$ cat src/rtl/counter_sequencer_pkg.sv
// Shared encodings for the command-driven counter sequencer.
package counter_sequencer_pkg;

  typedef enum logic [1:0] {
    OP_NOP  = 2'b00,
    OP_UP   = 2'b01,
    OP_DOWN = 2'b10,
    OP_LOAD = 2'b11
  } op_e;

  typedef enum logic [1:0] {
    ST_IDLE = 2'd0,
    ST_RUN  = 2'd1,
    ST_DONE = 2'd2
  } state_e;

endpackage

$ cat src/rtl/counter_sequencer_core.sv
// Counter datapath: load, single up/down step and boundary detection.
// With COUNTER_SEQUENCER_SAT_EN defined the counter saturates instead of wrapping.
module counter_sequencer_core #(
  parameter int unsigned WIDTH = 3
) (
  input  logic             clk,
  input  logic             rst,
  input  logic             en,
  input  logic             dir,
  input  logic             ld,
  input  logic [WIDTH-1:0] ld_val,
  output logic [WIDTH-1:0] count,
  output logic             bound
);

  localparam logic [WIDTH-1:0] One = WIDTH'(1);

  logic [WIDTH-1:0] count_q, count_d;

  // High when a step in the current direction would cross the range edge.
  assign bound = dir ? (count_q == '1) : (count_q == '0);
  assign count = count_q;

  always_comb begin
    count_d = count_q;
    if (ld) begin
      count_d = ld_val;
    end else if (en) begin
`ifdef COUNTER_SEQUENCER_SAT_EN
      if (!bound) begin
        count_d = dir ? (count_q + One) : (count_q - One);
      end
`else
      count_d = dir ? (count_q + One) : (count_q - One);
`endif
    end
  end

  always_ff @(posedge clk) begin
    if (!rst) begin
      count_q <= '0;
    end else begin
      count_q <= count_d;
    end
  end

endmodule

$ cat src/rtl/counter_sequencer.sv
// Sequenced up/down counter: accepts LOAD/UP/DOWN/NOP commands and steps one count per clock.
// Optional saturation instead of wrap is selected by COUNTER_SEQUENCER_SAT_EN.
module counter_sequencer
  import counter_sequencer_pkg::*;
#(
  parameter int unsigned WIDTH = 3,
  parameter int unsigned STEPW = 4
) (
  input  logic             clk,
  input  logic             rst,
  input  logic             cmd_valid,
  output logic             cmd_ready,
  input  logic [1:0]       cmd_op,
  input  logic [STEPW-1:0] cmd_arg,
  input  logic             pause,
  output logic [WIDTH-1:0] count,
  output logic             busy,
  output logic             done,
  output logic             wrap
);

  localparam logic [STEPW-1:0] RemOne = STEPW'(1);

  state_e           state_q, state_d;
  logic [STEPW-1:0] rem_q, rem_d;
  logic             dir_q, dir_d;
  logic             done_q, wrap_q;
  logic             accept, step_en, load_en, bound;
  op_e              op;

  assign op        = op_e'(cmd_op);
  assign cmd_ready = (state_q == ST_IDLE) && rst;
  assign accept    = cmd_valid && cmd_ready;
  assign busy      = (state_q != ST_IDLE);
  assign done      = done_q;
  assign wrap      = wrap_q;

  always_comb begin
    state_d = state_q;
    rem_d   = rem_q;
    dir_d   = dir_q;
    step_en = 1'b0;
    load_en = 1'b0;
    unique case (state_q)
      ST_IDLE: begin
        if (accept) begin
          unique case (op)
            OP_LOAD: begin
              load_en = 1'b1;
              state_d = ST_DONE;
            end
            OP_NOP: state_d = ST_DONE;
            OP_UP, OP_DOWN: begin
              if (cmd_arg == '0) begin
                state_d = ST_DONE;
              end else begin
                rem_d   = cmd_arg;
                dir_d   = (op == OP_UP);
                state_d = ST_RUN;
              end
            end
            default: state_d = ST_DONE;
          endcase
        end
      end
      ST_RUN: begin
        // Pause freezes both the counter and the remaining-step count.
        if (!pause) begin
          step_en = 1'b1;
          rem_d   = rem_q - RemOne;
          if (rem_q == RemOne) begin
            state_d = ST_DONE;
          end
        end
      end
      ST_DONE: state_d = ST_IDLE;
      default: state_d = ST_IDLE;
    endcase
  end

  always_ff @(posedge clk) begin
    if (!rst) begin
      state_q <= ST_IDLE;
      rem_q   <= '0;
      dir_q   <= 1'b0;
      done_q  <= 1'b0;
      wrap_q  <= 1'b0;
    end else begin
      state_q <= state_d;
      rem_q   <= rem_d;
      dir_q   <= dir_d;
      done_q  <= (state_d == ST_DONE);
      wrap_q  <= step_en && bound;
    end
  end

  counter_sequencer_core #(
    .WIDTH (WIDTH)
  ) u_core (
    .clk    (clk),
    .rst    (rst),
    .en     (step_en),
    .dir    (dir_q),
    .ld     (load_en),
    .ld_val (cmd_arg[WIDTH-1:0]),
    .count  (count),
    .bound  (bound)
  );

endmodule

$ cat config.mk
export PLATFORM = ihp-sg13g2
export DESIGN_NAME = counter_sequencer
export DESIGN_NICKNAME = d
export VERILOG_FILES = /design/src/rtl/counter_sequencer_pkg.sv /design/src/rtl/counter_sequencer_core.sv /design/src/rtl/counter_sequencer.sv
export SDC_FILE = /design/constraint.sdc
export NUM_CORES = 1
export LEC_CHECK = 0
export ABC_AREA = 1
export BUFFER_PORTS_ARGS = -buffer_cell sg13g2_buf_2
export CAP_MARGIN = 15
export CORE_AREA = 18 18 81 84
export DETAILED_ROUTE_END_ITERATION = 10
export DIE_AREA = 0 0 99 102
export GPL_TIMING_DRIVEN = 0
export PLACE_DENSITY = 0.63
export SKIP_LAST_GASP = 1
export SYNTH_ARGS = -nofsm -noshare
export SYNTH_HDL_FRONTEND = slang
export SYNTH_SLANG_ARGS = --single-unit
$ cat constraint.sdc
create_clock -name clk -period 1.14 [get_ports clk]
set_clock_uncertainty 0.2 [all_clocks]
set_input_delay 0.171 -clock clk [delete_from_list [all_inputs] [get_ports clk]]
set_output_delay 0.171 -clock clk [all_outputs]
set_load 0.02 [all_outputs]
== Yosys cells after proc, flatten, opt, wreduce, memory -nomap -nowiden ==
Cells that the tools add are included.
Widths: inputs -> output; s select.

* Input port bits: 10
* Word-level logic and storage cells: 55
* Register bits after elaboration: 12
* Memories kept: 0
* Latch bits: 0
* RAM bits: 0
* Bits in read-only memories: 0
* Output and inout port bits: 7

* $add $sub $neg: 3
* Magnitude comparators: 0
* Shifts and indexed selects: 0
* $mul: 0
* Reductions and logical operators: 14
* Equal/unequal tests: 11
* Bitwise logic cells: 1
* Div/mod/pow operators: 0
* Muxes and demuxes: 20

{| class="wikitable"
|+ Operators with widths
! operator !! number
|-
| $mux 4 || 4
|-
| $mux 3 || 3
|-
| $mux 2 || 4
|-
| $pmux 2 s2 || 2
|-
| $pmux 4 s2 || 1
|-
| $eq 2x2->1 const B || 3
|-
| $mux 1 || 6
|-
| $ne 2x2->1 const B || 3
|-
| $reduce_bool 2->1 || 3
|-
| $reduce_and 5->1 || 1
|-
| $eq 2x1->1 const B || 2
|-
| $eq 4x1->1 const B || 1
|-
| $logic_not 2->1 || 2
|-
| $logic_not 4->1 || 1
|-
| $reduce_and 4->1 || 1
|-
| $reduce_or 2->1 || 2
|-
| $sub 4x1->4 const B || 1
|-
| $add 3x1->3 const B || 1
|-
| $eq 3x3->1 const B || 1
|-
| $logic_and 1x1->1 || 3
|-
| $logic_not 3->1 || 1
|-
| $sub 3x1->3 const B || 1
|-
| $ne 2x1->1 const B || 1
|-
| $not 1->1 || 1
|}

== Logic depth before layout (Yosys ltp) ==
Gate-level depths: netlist of run 1.

* Word-level depth: 6
* Gate-level depth with buffers: 8
* Gate-level depth less buffers: 8

== Cells and area by module ==
From an unflattened synthesis of run 1, not the netlist that was laid out.

* Cells, all modules: 111
* Area total of the unflattened synthesis: 1411.5 sq um

{| class="wikitable"
|+ By module, submodules not included
! module !! instances !! area an instance (sq um) !! cells an instance
|-
| counter_sequencer || 1 || 965.3 || 77
|-
| counter_sequencer_core || 1 || 446.3 || 34
|}

== Least setup slack after synthesis of run 1 ==
Ideal clock, no wire load.

* Path kind: reg-to-reg
* Start point: register state_q[1]
* End point: register rem_q[1]
* Data arrival time: 0.747 ns
* Path slack: 0.073 ns
* Cell stages (with the launch flop): 8
* Setup time: 0.120 ns
* Data required time: 0.820 ns
* Path buffers: 0
* Cells stage by stage: dfrbpq_1 > nor2_2 > nand3_1 > nor2_2 > nor2_2 > nand2_1 > nand2_1 > nor2_1

* Longest elaborated chain between the ends: 5

{| class="wikitable"
|+ RTL lines
! element !! line !! text
|-
| start: declaration || counter_sequencer.sv:24 || <nowiki>state_e state_q, state_d;</nowiki>
|-
| start signal: assignment || counter_sequencer.sv:89 || <nowiki>state_q <= state_d;</nowiki>
|-
| $logic_not 2->1 || counter_sequencer.sv:32, counter_sequencer.sv:44 ||
|-
| $logic_and 1x1->1 || counter_sequencer.sv:32 || <nowiki>assign cmd_ready = (state_q == ST_IDLE) && rst;</nowiki>
|-
| $logic_and 1x1->1 || counter_sequencer.sv:33 || <nowiki>assign accept = cmd_valid && cmd_ready;</nowiki>
|-
| $ne 2x2->1 (no source line) || -- ||
|-
| $reduce_and 5->1 (no source line) || -- ||
|-
| end signal: assignment || counter_sequencer.sv:90 || <nowiki>rem_q <= rem_d;</nowiki>
|-
| end: declaration || counter_sequencer.sv:25 || <nowiki>logic [STEPW-1:0] rem_q, rem_d;</nowiki>
|}

Parallel ways exist; a longest one is shown, timed or not.
A chain may end at the register's enable or synchronous reset.

== Worst setup path in the final report of run 1 ==
* Start point: register state_q[1]
* End point: register u_core.count_q[0] (netlist: u_core.count[0])

* Longest elaborated chain between the ends: 6

{| class="wikitable"
|+ RTL lines
! element !! line !! text
|-
| $logic_not 2->1 || counter_sequencer.sv:32, counter_sequencer.sv:44 ||
|-
| $logic_and 1x1->1 || counter_sequencer.sv:32 ||
|-
| $logic_and 1x1->1 || counter_sequencer.sv:33 ||
|-
| $mux 1 || counter_sequencer.sv:46 || <nowiki>if (accept) begin</nowiki>
|-
| $mux 1 || counter_sequencer.sv:44 || <nowiki>unique case (state_q)</nowiki>
|-
| $mux 3 / $reduce_bool 2->1 (equally long branches) || -- ||
|-
| end signal: assignment || counter_sequencer_core.sv:43 || <nowiki>count_q <= count_d;</nowiki>
|-
| end: declaration || counter_sequencer_core.sv:18 || <nowiki>logic [WIDTH-1:0] count_q, count_d;</nowiki>
|}

Parallel ways exist; a longest one is shown, timed or not.

==> run_results.csv, run 1 <==
group,metric,value,unit
synthesis,yosys.cell_count.top_type,"nand2_1",
synthesis,synth_top_area_share,41.1,%
global_route,grt_use_total,3.83,%
global_route,grt_pass1_vias,717,
sta,finalCritPeriodShare,98.1,%
global_route,grt_max_degree,9,
floorplan,die_x,99,microns
hold_path,whs_path_depth,3,
sta,setup_viol,0,
route,wl,2720,microns
floorplan,floorplan.initialDensity,32.7,%
setup_path,startpoint_type,"flop",
sta,post-route-min-period,1120,ps
power,p_switching,190,uW
power,irDropWorstVdd,2.22,mV
hold_path,min_to,"dir_q",
status,outcome,"finished clean",
synthesis,synth_cells,104,
setup_path,critical_path_required,1000,ps
setup_path,crit_fanout,5,
floorplan,die-area,10100,sq um
synthesis,synth_seq_cells,11,
clocking,cts-root-buf,"buf_2",
setup_path,r2r_cells,7,
clocking,ctsHtreeMaxLevel,1,
power,seq_power_share,64.3,%
route,dr.pass1.iters,4,
sta,slew_headroom,93.7,%
synthesis,synth_common_cells,"17 x nand2_1, 16 x nor2_1, 15 x inv_1",
power,swShare,21.8,%
placed_design,hpwlAfterDp,1950,microns
clocking,cts_tree,"done",
sta,rsz0062_at_grt,"yes",
floorplan,taps,0,
synthesis,synth_area_leaders,"dfrbpq_1 41%, nand2_1 9.4%, nor2_1 8.9%",
route,route.antenna.remaining_nets,0,
floorplan,ios,17,
power,p_leak,0.145,uW
route,vias_per_cell,4.95,
route,drc_errors,0,
clocking,insertion_delay,170,ps
setup_path,reg2reg_to,"u_core.count[0]",
synthesis,syn_area_per_cell,12.6,sq um
setup_path,crit_type,"flop to flop",
setup_path,r2r_start,"state_q[1]",
placed_design,portBuffers,16,
layout,drive_gt1_share,29.1,%
run,maxCapViolCount,0,
clocking,cts_max_path_buffers,2,
setup_path,cp_data_arrival_time,980,ps
route,wire_per_inst,18.4,microns
synthesis,yosys.area.top_type,"dfrbpq_1",
global_route,antenna_found_initial,0,
sta,hold_viol,0,
power,pwr-share-comb,19.7,%
global_route,grt-ovfl-total,0,
power,p_per_area,499,nW/um^2
route,drtIter0Drc,95,
synthesis,yosysWarnings,1,
power,p_total,871,uW
hold_path,hp-start,"rst",
floorplan,core_region_area,4010,sq um
route,vias,732,
hold_path,min_path_type,"input pin to flop",
layout,nNetsFinal,159,
sta,tightest_slew,158,ps
synthesis,synth_flop_cell,"dfrbpq_1",
sta,maxSlewViolCount,0,
power,p_clk_share,16.0,%
power,intPower,681,uW
placed_design,gp_congestion,0.458,
sta,max_freq,894,MHz
synthesis,ys_seq_area_share,41.1,%
global_route,grt_pass1_wl,4180,microns
layout,fillers,272,
sta,drv_fanout,0,
layout,antenna_cells,0,
sta,whs,12.4,ps
setup_path,cp-end-kind,"flop",
layout,syn_to_final_growth,33.1,%
floorplan,fp-row-count,17,
floorplan,fp.dieH,102,microns
clocking,path_clk_slew,70,ps
synthesis,syn_area,1310,sq um
setup_path,r2r_setup_slack,20,ps
clocking,cts_buffers,3,
synthesis,synth_cell_types,19,
clocking,clock_sinks,11,
state kept, by name, summed over array words and instances, names as in the netlist:
name and flops:
rem_q 4, u_core.count 3, state_q 2, dir_q 1
wrap 1
stage by stage:
| stage | cells | worst slack, ps | cell area, sq um | utilization, % | setup TNS (ps) |
|---|---|---|---|---|---|
| global route | 148 | -48.8 | 1750 | 43.5 | -243 |
| floorplan | 114 | 73.2 | 1380 | - | 0 |
| global placement | 130 | -46.1 | 1530 | 38.1 | -192 |
| CTS | 141 | 17.6 | 1630 | 40.8 | 0 |
| finish | 148 | 21.5 | 1750 | 43.5 | 0 |
| detailed placement | 130 | -52.8 | 1530 | 38.1 | -179 |
critical path, stage by stage, from the launching register on:
cell      delay (ps)
dfrbpq_2         210
nor2_2            60
nand3_1          120
buf_2            120
nor2b_2          110
nor3_2            60
nor3_2           100
nor2b_1           40
kinds of logic (layout without fill, tap and decap cells):
family,Yosys count,in the layout,synth area share [%]
compound gates,14,14,9.68
xor+xnor,4,4,4.43
buf+inv,15,49,6.22
flops,11,11,41.1
other cells,1,11,0.553
simple gates,59,59,38.0
worst max-delay path by stage:
| stage | from | endpoint | slack [ps] | depth (start not counted) |
|---|---|---|---|---|
| 3_3_place_gp | rst | rem_q[2] | -50 | 7 |
| 5_1_grt | state_q[1] | u_core.count[0] | -50 | 7 |
| 3_5_place_dp | rst | rem_q[1] | -50 | 7 |
| 2_1_floorplan | state_q[1] | rem_q[1] | 70 | 7 |
| 4_1_cts | state_q[0] | u_core.count[1] | 20 | 8 |
| 6_report | state_q[1] | u_core.count[0] | 20 | 7 |
placed cells by master, fill, tap and decap left out, drive strengths merged:
cell type	netlist	routed
a21oi	9	9
buf	0	31
dfrbpq	11	11
dlygate4sd3	0	2
inv	15	16
nand2	18	18
nand2b	4	4
nand3	2	2
nand3b	1	1
nand4	1	1
nor2	20	20
nor2b	5	5
nor3	8	8
o21ai	5	5
tiehi	1	11
xnor2	3	3
xor2	1	1
area by class of cell:
type	count	area (sq um)	share of cell area [%]
Clock buffer	3	27.2	1.56
Clock inverter	1	5.44	0.312
Inverter	15	81.6	4.68
Multi-Input combinational cell	77	738	42.3
Sequential cell	11	543	31.1
Tie cell	11	79.8	4.57
Timing Repair Buffer	30	270	15.5
what timing repair did:
item	CTS	global route
endpoints found under the setup margin	3	10
setup buffers	5	7
hold endpoints to repair	1	0
gates resized for setup	0	15
pin swaps	2	9
hold buffers	2	0
power groups by stage:
stage                     combinational [uW]  sequential [uW]  clock [uW]
after floorplan                         96.3              572           0
after global placement                   142              569           0
after detailed placement                 144              570           0
after CTS                                153              558         151
after global routing                     195              560         169
final                                    171              561         139
per-layer routing:
metal | GRT usage (%) | wire (microns) | part of all wire [%]
Metal3 | 6.17 | 1120 | 41
Metal4 | 0 | 84 | 3.1
Metal5 | 0 | 0 | 0
Metal2 | 9.45 | 1510 | 56
Power figures use the tool's default switching activity.
==> inputs of run 2 (changes only) <==
--- a/config.mk
+++ b/config.mk
@@ -12,8 +12,9 @@
 export DETAILED_ROUTE_END_ITERATION = 10
 export DIE_AREA = 0 0 99 102
 export GPL_TIMING_DRIVEN = 0
-export PLACE_DENSITY = 0.63
+export PLACE_DENSITY = 0.66
 export SKIP_LAST_GASP = 1
 export SYNTH_ARGS = -nofsm -noshare
 export SYNTH_HDL_FRONTEND = slang
+export SYNTH_HIERARCHICAL = 1
 export SYNTH_SLANG_ARGS = --single-unit
==> run 2 against run 1 <==
  * The flow now finishes with violations (setup timing)
  * Synthesized area is 7.6% higher
  * Clock power hardly changed
  * Combinational power hardly changed
  * Register-to-register slack worse by 96 ps
  * Critical path type unchanged
  * Largest cell class unchanged
==> run_results.csv, run 2 <==
group,metric,value,unit
setup_path,startpoint_type,"flop",
floorplan,ios,17,
run,maxCapViolCount,0,
setup_path,crit_buf_inv,2,
clocking,path_clk_slew,70,ps
floorplan,fp.dieH,102,microns
global_route,antenna_found_initial,0,
clocking,cts_max_path_buffers,2,
global_route,grt_pass1_wl,4920,microns
setup_path,cp-end-kind,"flop",
route,drtIter0Drc,52,
sta,setup_slack,-74.9,ps
synthesis,yosys.area.top_type,"dfrbpq_1",
hold_path,min_to,"dir_q",
setup_path,cp_data_arrival_time,1060,ps
synthesis,synth_area_leaders,"dfrbpq_1 38%, nand2_1 11%, nor2_2 5.4%",
setup_path,r2r_setup_slack,-70,ps
layout,register_area,543,sq um
layout,syn_to_final_growth,27.1,%
layout,layout_common_cells,"19 x nand2_1, 19 x buf_2, 12 x inv_1, 11 x tiehi, 11 x buf_1",
synthesis,syn_area_per_cell,12.7,sq um
placed_design,postPlaceCellArea,1640,sq um
layout,largest_reg_flops,4,
sta,whs,16.6,ps
floorplan,fp-row-count,17,
global_route,grt_max_degree,9,
clocking,ctsHtreeMaxLevel,1,
hold_path,min_path_type,"input pin to flop",
layout,multi_input_area,769,sq um
setup_path,crit_fanout,6,
hold_path,hp-start,"cmd_op[0]",
power,p_total,881,uW
placed_design,gp_congestion,0.490,
route,vias_per_cell,5.16,
placed_design,hpwlAfterDp,2240,microns
route,route.antenna.remaining_nets,0,
sta,max_freq,823,MHz
global_route,grt-ovfl-total,0,
sta,hold_viol,0,
power,p_per_area,491,nW/um^2
synthesis,synth_cells,111,
floorplan,die-area,10100,sq um
synthesis,syn_area,1410,sq um
layout,antenna_cells,0,
hold_path,whs_path_depth,3,
clocking,hold_buffers,0,
synthesis,synth_flop_cell,"dfrbpq_1",
sta,setup_viol,3,
synthesis,synth_cell_types,23,
status,violations,"setup timing",
sta,finalCritPeriodShare,107,%
layout,top_register,"rem_q",
power,irDropWorstVdd,2.12,mV
setup_path,max_stage_delay,220,ps
setup_path,critical-path-top-delay-family,"simple AND/OR/NAND/NOR gates",
synthesis,synth_top_area_share,38.2,%
setup_path,crit_type,"flop to flop",
setup_path,critical_path_required,990,ps
synthesis,synth_common_cells,"21 x nand2_1, 13 x inv_1, 11 x dfrbpq_1",
floorplan,core_region_area,4010,sq um
power,p_leak,0.145,uW
sta,slew_headroom,93.1,%
placed_design,dp_worst_setup_slack,-195,ps
setup_path,path_cells,"nor2_2 > nand3_1 > inv_2 > and3_2 > nor2_2 > inv_2 > a21oi_2 > o21ai_1 > a21oi_1",
setup_path,r2r_cells,9,
status,outcome,"finished, violations left",
setup_path,cpMaxStageDelayCell,"dfrbpq_2",
synthesis,yosysWarnings,4,
synthesis,synth_seq_cells,11,
clocking,cts_buffers,3,
synthesis,yosys.cell_count.top_type,"nand2_1",
route,wl,2900,microns
global_route,grt_pass1_vias,847,
floorplan,die_x,99,microns
sta,maxSlewViolCount,0,
sta,drv_fanout,0,
setup_path,r2r_start,"done",
sta,rsz0062_at_grt,"yes",
route,dr.pass1.iters,4,
route,vias,784,
clocking,cts-root-buf,"buf_2",
route,wire_per_inst,19.1,microns
layout,stdcell_area,1790,sq um
clocking,cts_tree,"done",
floorplan,taps,0,
sta,tightest_slew,174,ps
floorplan,floorplan.initialDensity,35.2,%
sta,post-route-min-period,1210,ps
global_route,grt_use_total,4.47,%
layout,nNetsFinal,163,
layout,fillers,263,
layout,drive_gt1_share,33.6,%
route,drc_errors,0,
setup_path,reg2reg_to,"u_core/count[1]",
clocking,insertion_delay,170,ps
placed_design,portBuffers,16,
synthesis,ys_seq_area_share,38.2,%
clocking,clock_sinks,11,
## run 2: cell count changes after synthesis, sizes merged, moves of 3 or more
cell	before	now
inv	15	18
nand2	18	26
nand2b	4	0
nand3	2	5
nor2	20	16
nor3	8	1
## run 2: kinds of logic after synthesis
logic type	share of synthesized area [%]
AO/OA/AOI/OAI	13.0
XOR/XNOR	4.11
buffers and inverters	8.10
flip-flops	38.2
other	1.03
AND/OR/NAND/NOR	35.6
## run 2: worst max-delay path by stage
stage / from / end / slack [ps] / cells past startpoint
4_1_cts: done / u_core/count[1] / -60 / 9
6_report: done / u_core/count[1] / -70 / 9
3_3_place_gp: rst / u_core/count[1] / -130 / 9
2_1_floorplan: done / u_core/count[1] / -20 / 9
5_1_grt: state_q[0] / u_core/count[1] / -140 / 9
3_5_place_dp: state_q[0] / u_core/count[1] / -200 / 11
## run 2: layout make-up
type | instances | area share [%]
timing repair buffer | 28 | 13.9
clock buffer | 3 | 1.52
clock inverter | 1 | 0.303
multi-input combinational | 80 | 42.9
inverter | 18 | 6.77
sequential | 11 | 30.2
tie | 11 | 4.45
## run 2: metrics by stage
step	TNS [ps]	utilization (%)	cells
global placement	-362	40.5	136
floorplan	-44.2	-	120
CTS	-149	44.6	153
detailed placement	-510	40.9	138
finish	-183	44.8	152
global route	-687	44.8	152
## run 2: per-layer routing
layer / wire length (microns) / track usage [%]
Metal2: 1490 / 11.3
Metal3: 1270 / 6.99
Metal4: 137 / 0
Metal5: 0 / 0
## run 2: timing repair
action	CTS	global route
pin swaps	7	5
resized for setup	9	6
setup buffers	12	2
endpoints found under the setup margin	9	11
## run 2: worst reg2reg max path: cells and delay by family (launching register included)
kind,cells,stage delay [ps]
AND/OR/NAND/NOR,4,410
flip-flops,1,220
AO/OA/AOI/OAI,3,160
buffers and inverters,2,100
## run 2: report_power, final
part | internal (uW) | total, uW | switching (uW)
Sequential | 549 | 567 | 17.5
Combinational | 74.7 | 172 | 97.7
Clock | 55.4 | 142 | 86.2
Total | 679 | 881 | 201
==> inputs of run 3 (changes only) <==
--- a/config.mk
+++ b/config.mk
@@ -8,11 +8,13 @@
 export ABC_AREA = 1
 export BUFFER_PORTS_ARGS = -buffer_cell sg13g2_buf_2
 export CAP_MARGIN = 15
+export CELL_PAD_IN_SITES_DETAIL_PLACEMENT = 1
+export CELL_PAD_IN_SITES_GLOBAL_PLACEMENT = 1
 export CORE_AREA = 18 18 81 84
 export DETAILED_ROUTE_END_ITERATION = 10
 export DIE_AREA = 0 0 99 102
 export GPL_TIMING_DRIVEN = 0
-export PLACE_DENSITY = 0.66
+export PLACE_DENSITY = 0.81
 export SKIP_LAST_GASP = 1
 export SYNTH_ARGS = -nofsm -noshare
 export SYNTH_HDL_FRONTEND = slang
==> run 3 against run 2 <==
  * The run still ends with setup timing unresolved
  * Hold slack lost 15 ps
  * Routed wire length grew 24%
  * First-iteration DRC count grew 67%
  * Clock power grew 6%
  * Count of clock-buffer cells in the layout is the same
  * Critical path depth is the same
  * Power grew 2.7%
  * Global-route usage grew 0.74 points
  * Register-to-register slack lost 30 ps
  * Sequential cell count is the same
  * Setup slack lost 32 ps
==> run_results.csv, run 3 (synthesized netlist as in run 2, its figures left out) <==
group,metric,value,unit
status,outcome,"finished, violations left",
status,violations,"setup timing",
setup_path,critical_path_required,980,ps
sta,max_freq,802,MHz
sta,setup_slack,-106,ps
clocking,clock_sinks,11,
layout,final_cells,160,
route,drc_errors,0,
route,route.antenna.remaining_nets,0,
sta,finalCritPeriodShare,109,%
placed_design,hpwlAfterDp,2390,microns
clocking,cts_max_path_buffers,2,
layout,nNetsFinal,171,
sta,drv_fanout,0,
power,pwr-share-comb,20.8,%
global_route,use_metal3,6.17,%
setup_path,cp_data_arrival_time,1090,ps
placed_design,portBuffers,16,
sta,hold_viol,0,
power,intPower,684,uW
route,vias_per_cell,5.23,
global_route,busiest_layer,"Metal2",
power,irDropWorstVdd,2.66,mV
global_route,grt_pass1_vias,841,
global_route,grt-ovfl-total,0,
hold_path,min_path_type,"input pin to flop",
layout,stdcell_area,1870,sq um
floorplan,die-area,10100,sq um
setup_path,crit_buf_inv,3,
layout,fillers,323,
setup_path,crit_start,"done",
route,vias,837,
placed_design,dp_worst_setup_slack,-294,ps
sta,post-route-min-period,1250,ps
route,wire_per_inst,22.4,microns
global_route,antenna_found_initial,0,
layout,layout_common_cells,"23 x buf_2, 17 x nand2_1, 14 x buf_1, 12 x inv_1, 11 x tiehi",
sta,slew_headroom,92.9,%
clocking,insertion_delay,180,ps
clocking,cts_tree,"done",
placed_design,gp_congestion,0.472,
run,maxCapViolCount,0,
setup_path,path_common_cell,"nand2_2",
power,p_switching,221,uW
power,swShare,24.4,%
floorplan,floorplan.initialDensity,35.2,%
sta,rsz0062_at_grt,"yes",
sta,tightest_slew,178,ps
setup_path,crit_type,"flop to flop",
power,p_per_area,485,nW/um^2
floorplan,die_x,99,microns
sta,whs,1.42,ps
layout,top_register,"rem_q",
layout,post-route-util,46.5,%
global_route,grt_pass1_wl,5590,microns
layout,drive_gt1_share,34.4,%
sta,maxSlewViolCount,0,
floorplan,fp-row-count,17,
clocking,cts_buffers,3,
setup_path,path_cells,"buf_2 > nor2_2 > buf_8 > nand2_2 > buf_2 > nor2b_2 > nand2_2 > nand2_2 > nor2b_1",
clocking,cts-root-buf,"buf_2",
placed_design,postPlaceCellArea,1640,sq um
clocking,path_clk_slew,90,ps
setup_path,critical-path-top-delay-family,"simple AND/OR/NAND/NOR gates",
setup_path,cp-end-kind,"flop",
floorplan,core_region_area,4010,sq um
power,p_leak,0.123,uW
layout,largest_reg_flops,4,
placed_design,placed_cells,138,
setup_path,crit_fanout,5,
layout,layout_commonest_cell,"buf_2",
hold_path,hp-start,"cmd_op[0]",
global_route,use_metal4,0,%
route,wl,3590,microns
global_route,use_metal2,15.7,%
layout,antenna_cells,0,
clocking,ctsHtreeMaxLevel,1,
floorplan,fp.dieH,102,microns
floorplan,ios,17,
power,seq_power_share,62.5,%
global_route,grt_use_total,5.21,%
route,drtIter0Drc,87,
global_route,grt_max_degree,9,
setup_path,startpoint_type,"flop",
setup_path,max_stage_delay,220,ps
power,p_clk_share,16.7,%
floorplan,taps,0,
setup_path,cpMaxStageDelayCell,"dfrbpq_2",
sta,setup_viol,8,
route,dr.pass1.iters,4,
setup_path,r2r_start,"done",
layout,syn_to_final_growth,32.1,%
## run 3: changes by cell type in the layout (fill, tap and decap cells not counted)
cell | before | now
buf_2 | 19 | 23
buf_1 | 11 | 14
nand2_1 | 19 | 17
nand2_2 | 7 | 9
nor2_1 | 7 | 9
nor2_2 | 9 | 7
dlygate4sd3_1 | 0 | 1
inv_2 | 4 | 5
inv_4 | 3 | 2
## run 3: final cells by class
type                            instances  area, sq um  area share [%]
Clock buffer                            3         27.2            1.46
Clock inverter                          1         5.44           0.292
Inverter                               18          118            6.32
Multi-Input combinational cell         80          769            41.2
Sequential cell                        11          543            29.1
Tie cell                               11         79.8            4.28
Timing Repair Buffer                   36          323            17.3
## run 3: tightest hold or removal path: cells and delay by family
family          cells  cell delay [ps]
compound gates      1               70
buf+inv             1               70
simple gates        1               40
## run 3: path summary, 6_finish.rpt
path               to  slack (ps)  depth (start not counted)
max          rem_q[0]        -110                          9
min             dir_q           1                          3
max reg2reg  rem_q[0]        -110                          9
min reg2reg      done         220                          2
## run 3: power by group through the flow
| stage | registers, uW | clock network (uW) | logic [uW] |
|---|---|---|---|
| 2_1_floorplan | 577 | 0 | 101 |
| 3_3_place_gp | 576 | 0 | 146 |
| 3_5_place_dp | 577 | 0 | 153 |
| 4_1_cts | 565 | 154 | 173 |
| 5_1_grt | 567 | 178 | 209 |
| 6_report | 565 | 151 | 188 |
## run 3: metal layers
| layer | up-vias | wire [microns] | share of wire, % |
|---|---|---|---|
| Metal1 | 444 | - | - |
| Metal2 | 375 | 2250 | 63 |
| Metal4 | 0 | 148 | 4.1 |
| Metal3 | 18 | 1190 | 33 |
| Metal5 | - | 0 | 0 |
## run 3: metrics by stage
step	power, uW	TNS, ps
2_1_floorplan	678	-44.2
3_3_place_gp	721	-342
3_5_place_dp	730	-1530
4_1_cts	892	-249
5_1_grt	953	-1440
6_report	905	-600
## run 3: timing repair
item,4_1_cts,5_1_grt
endpoints found under the setup margin,9,11
cloned,0,0
endpoints found under the hold margin,1,0
setup buffers,16,3
hold buffers,1,0
resized for setup,9,7
pin swaps,8,6
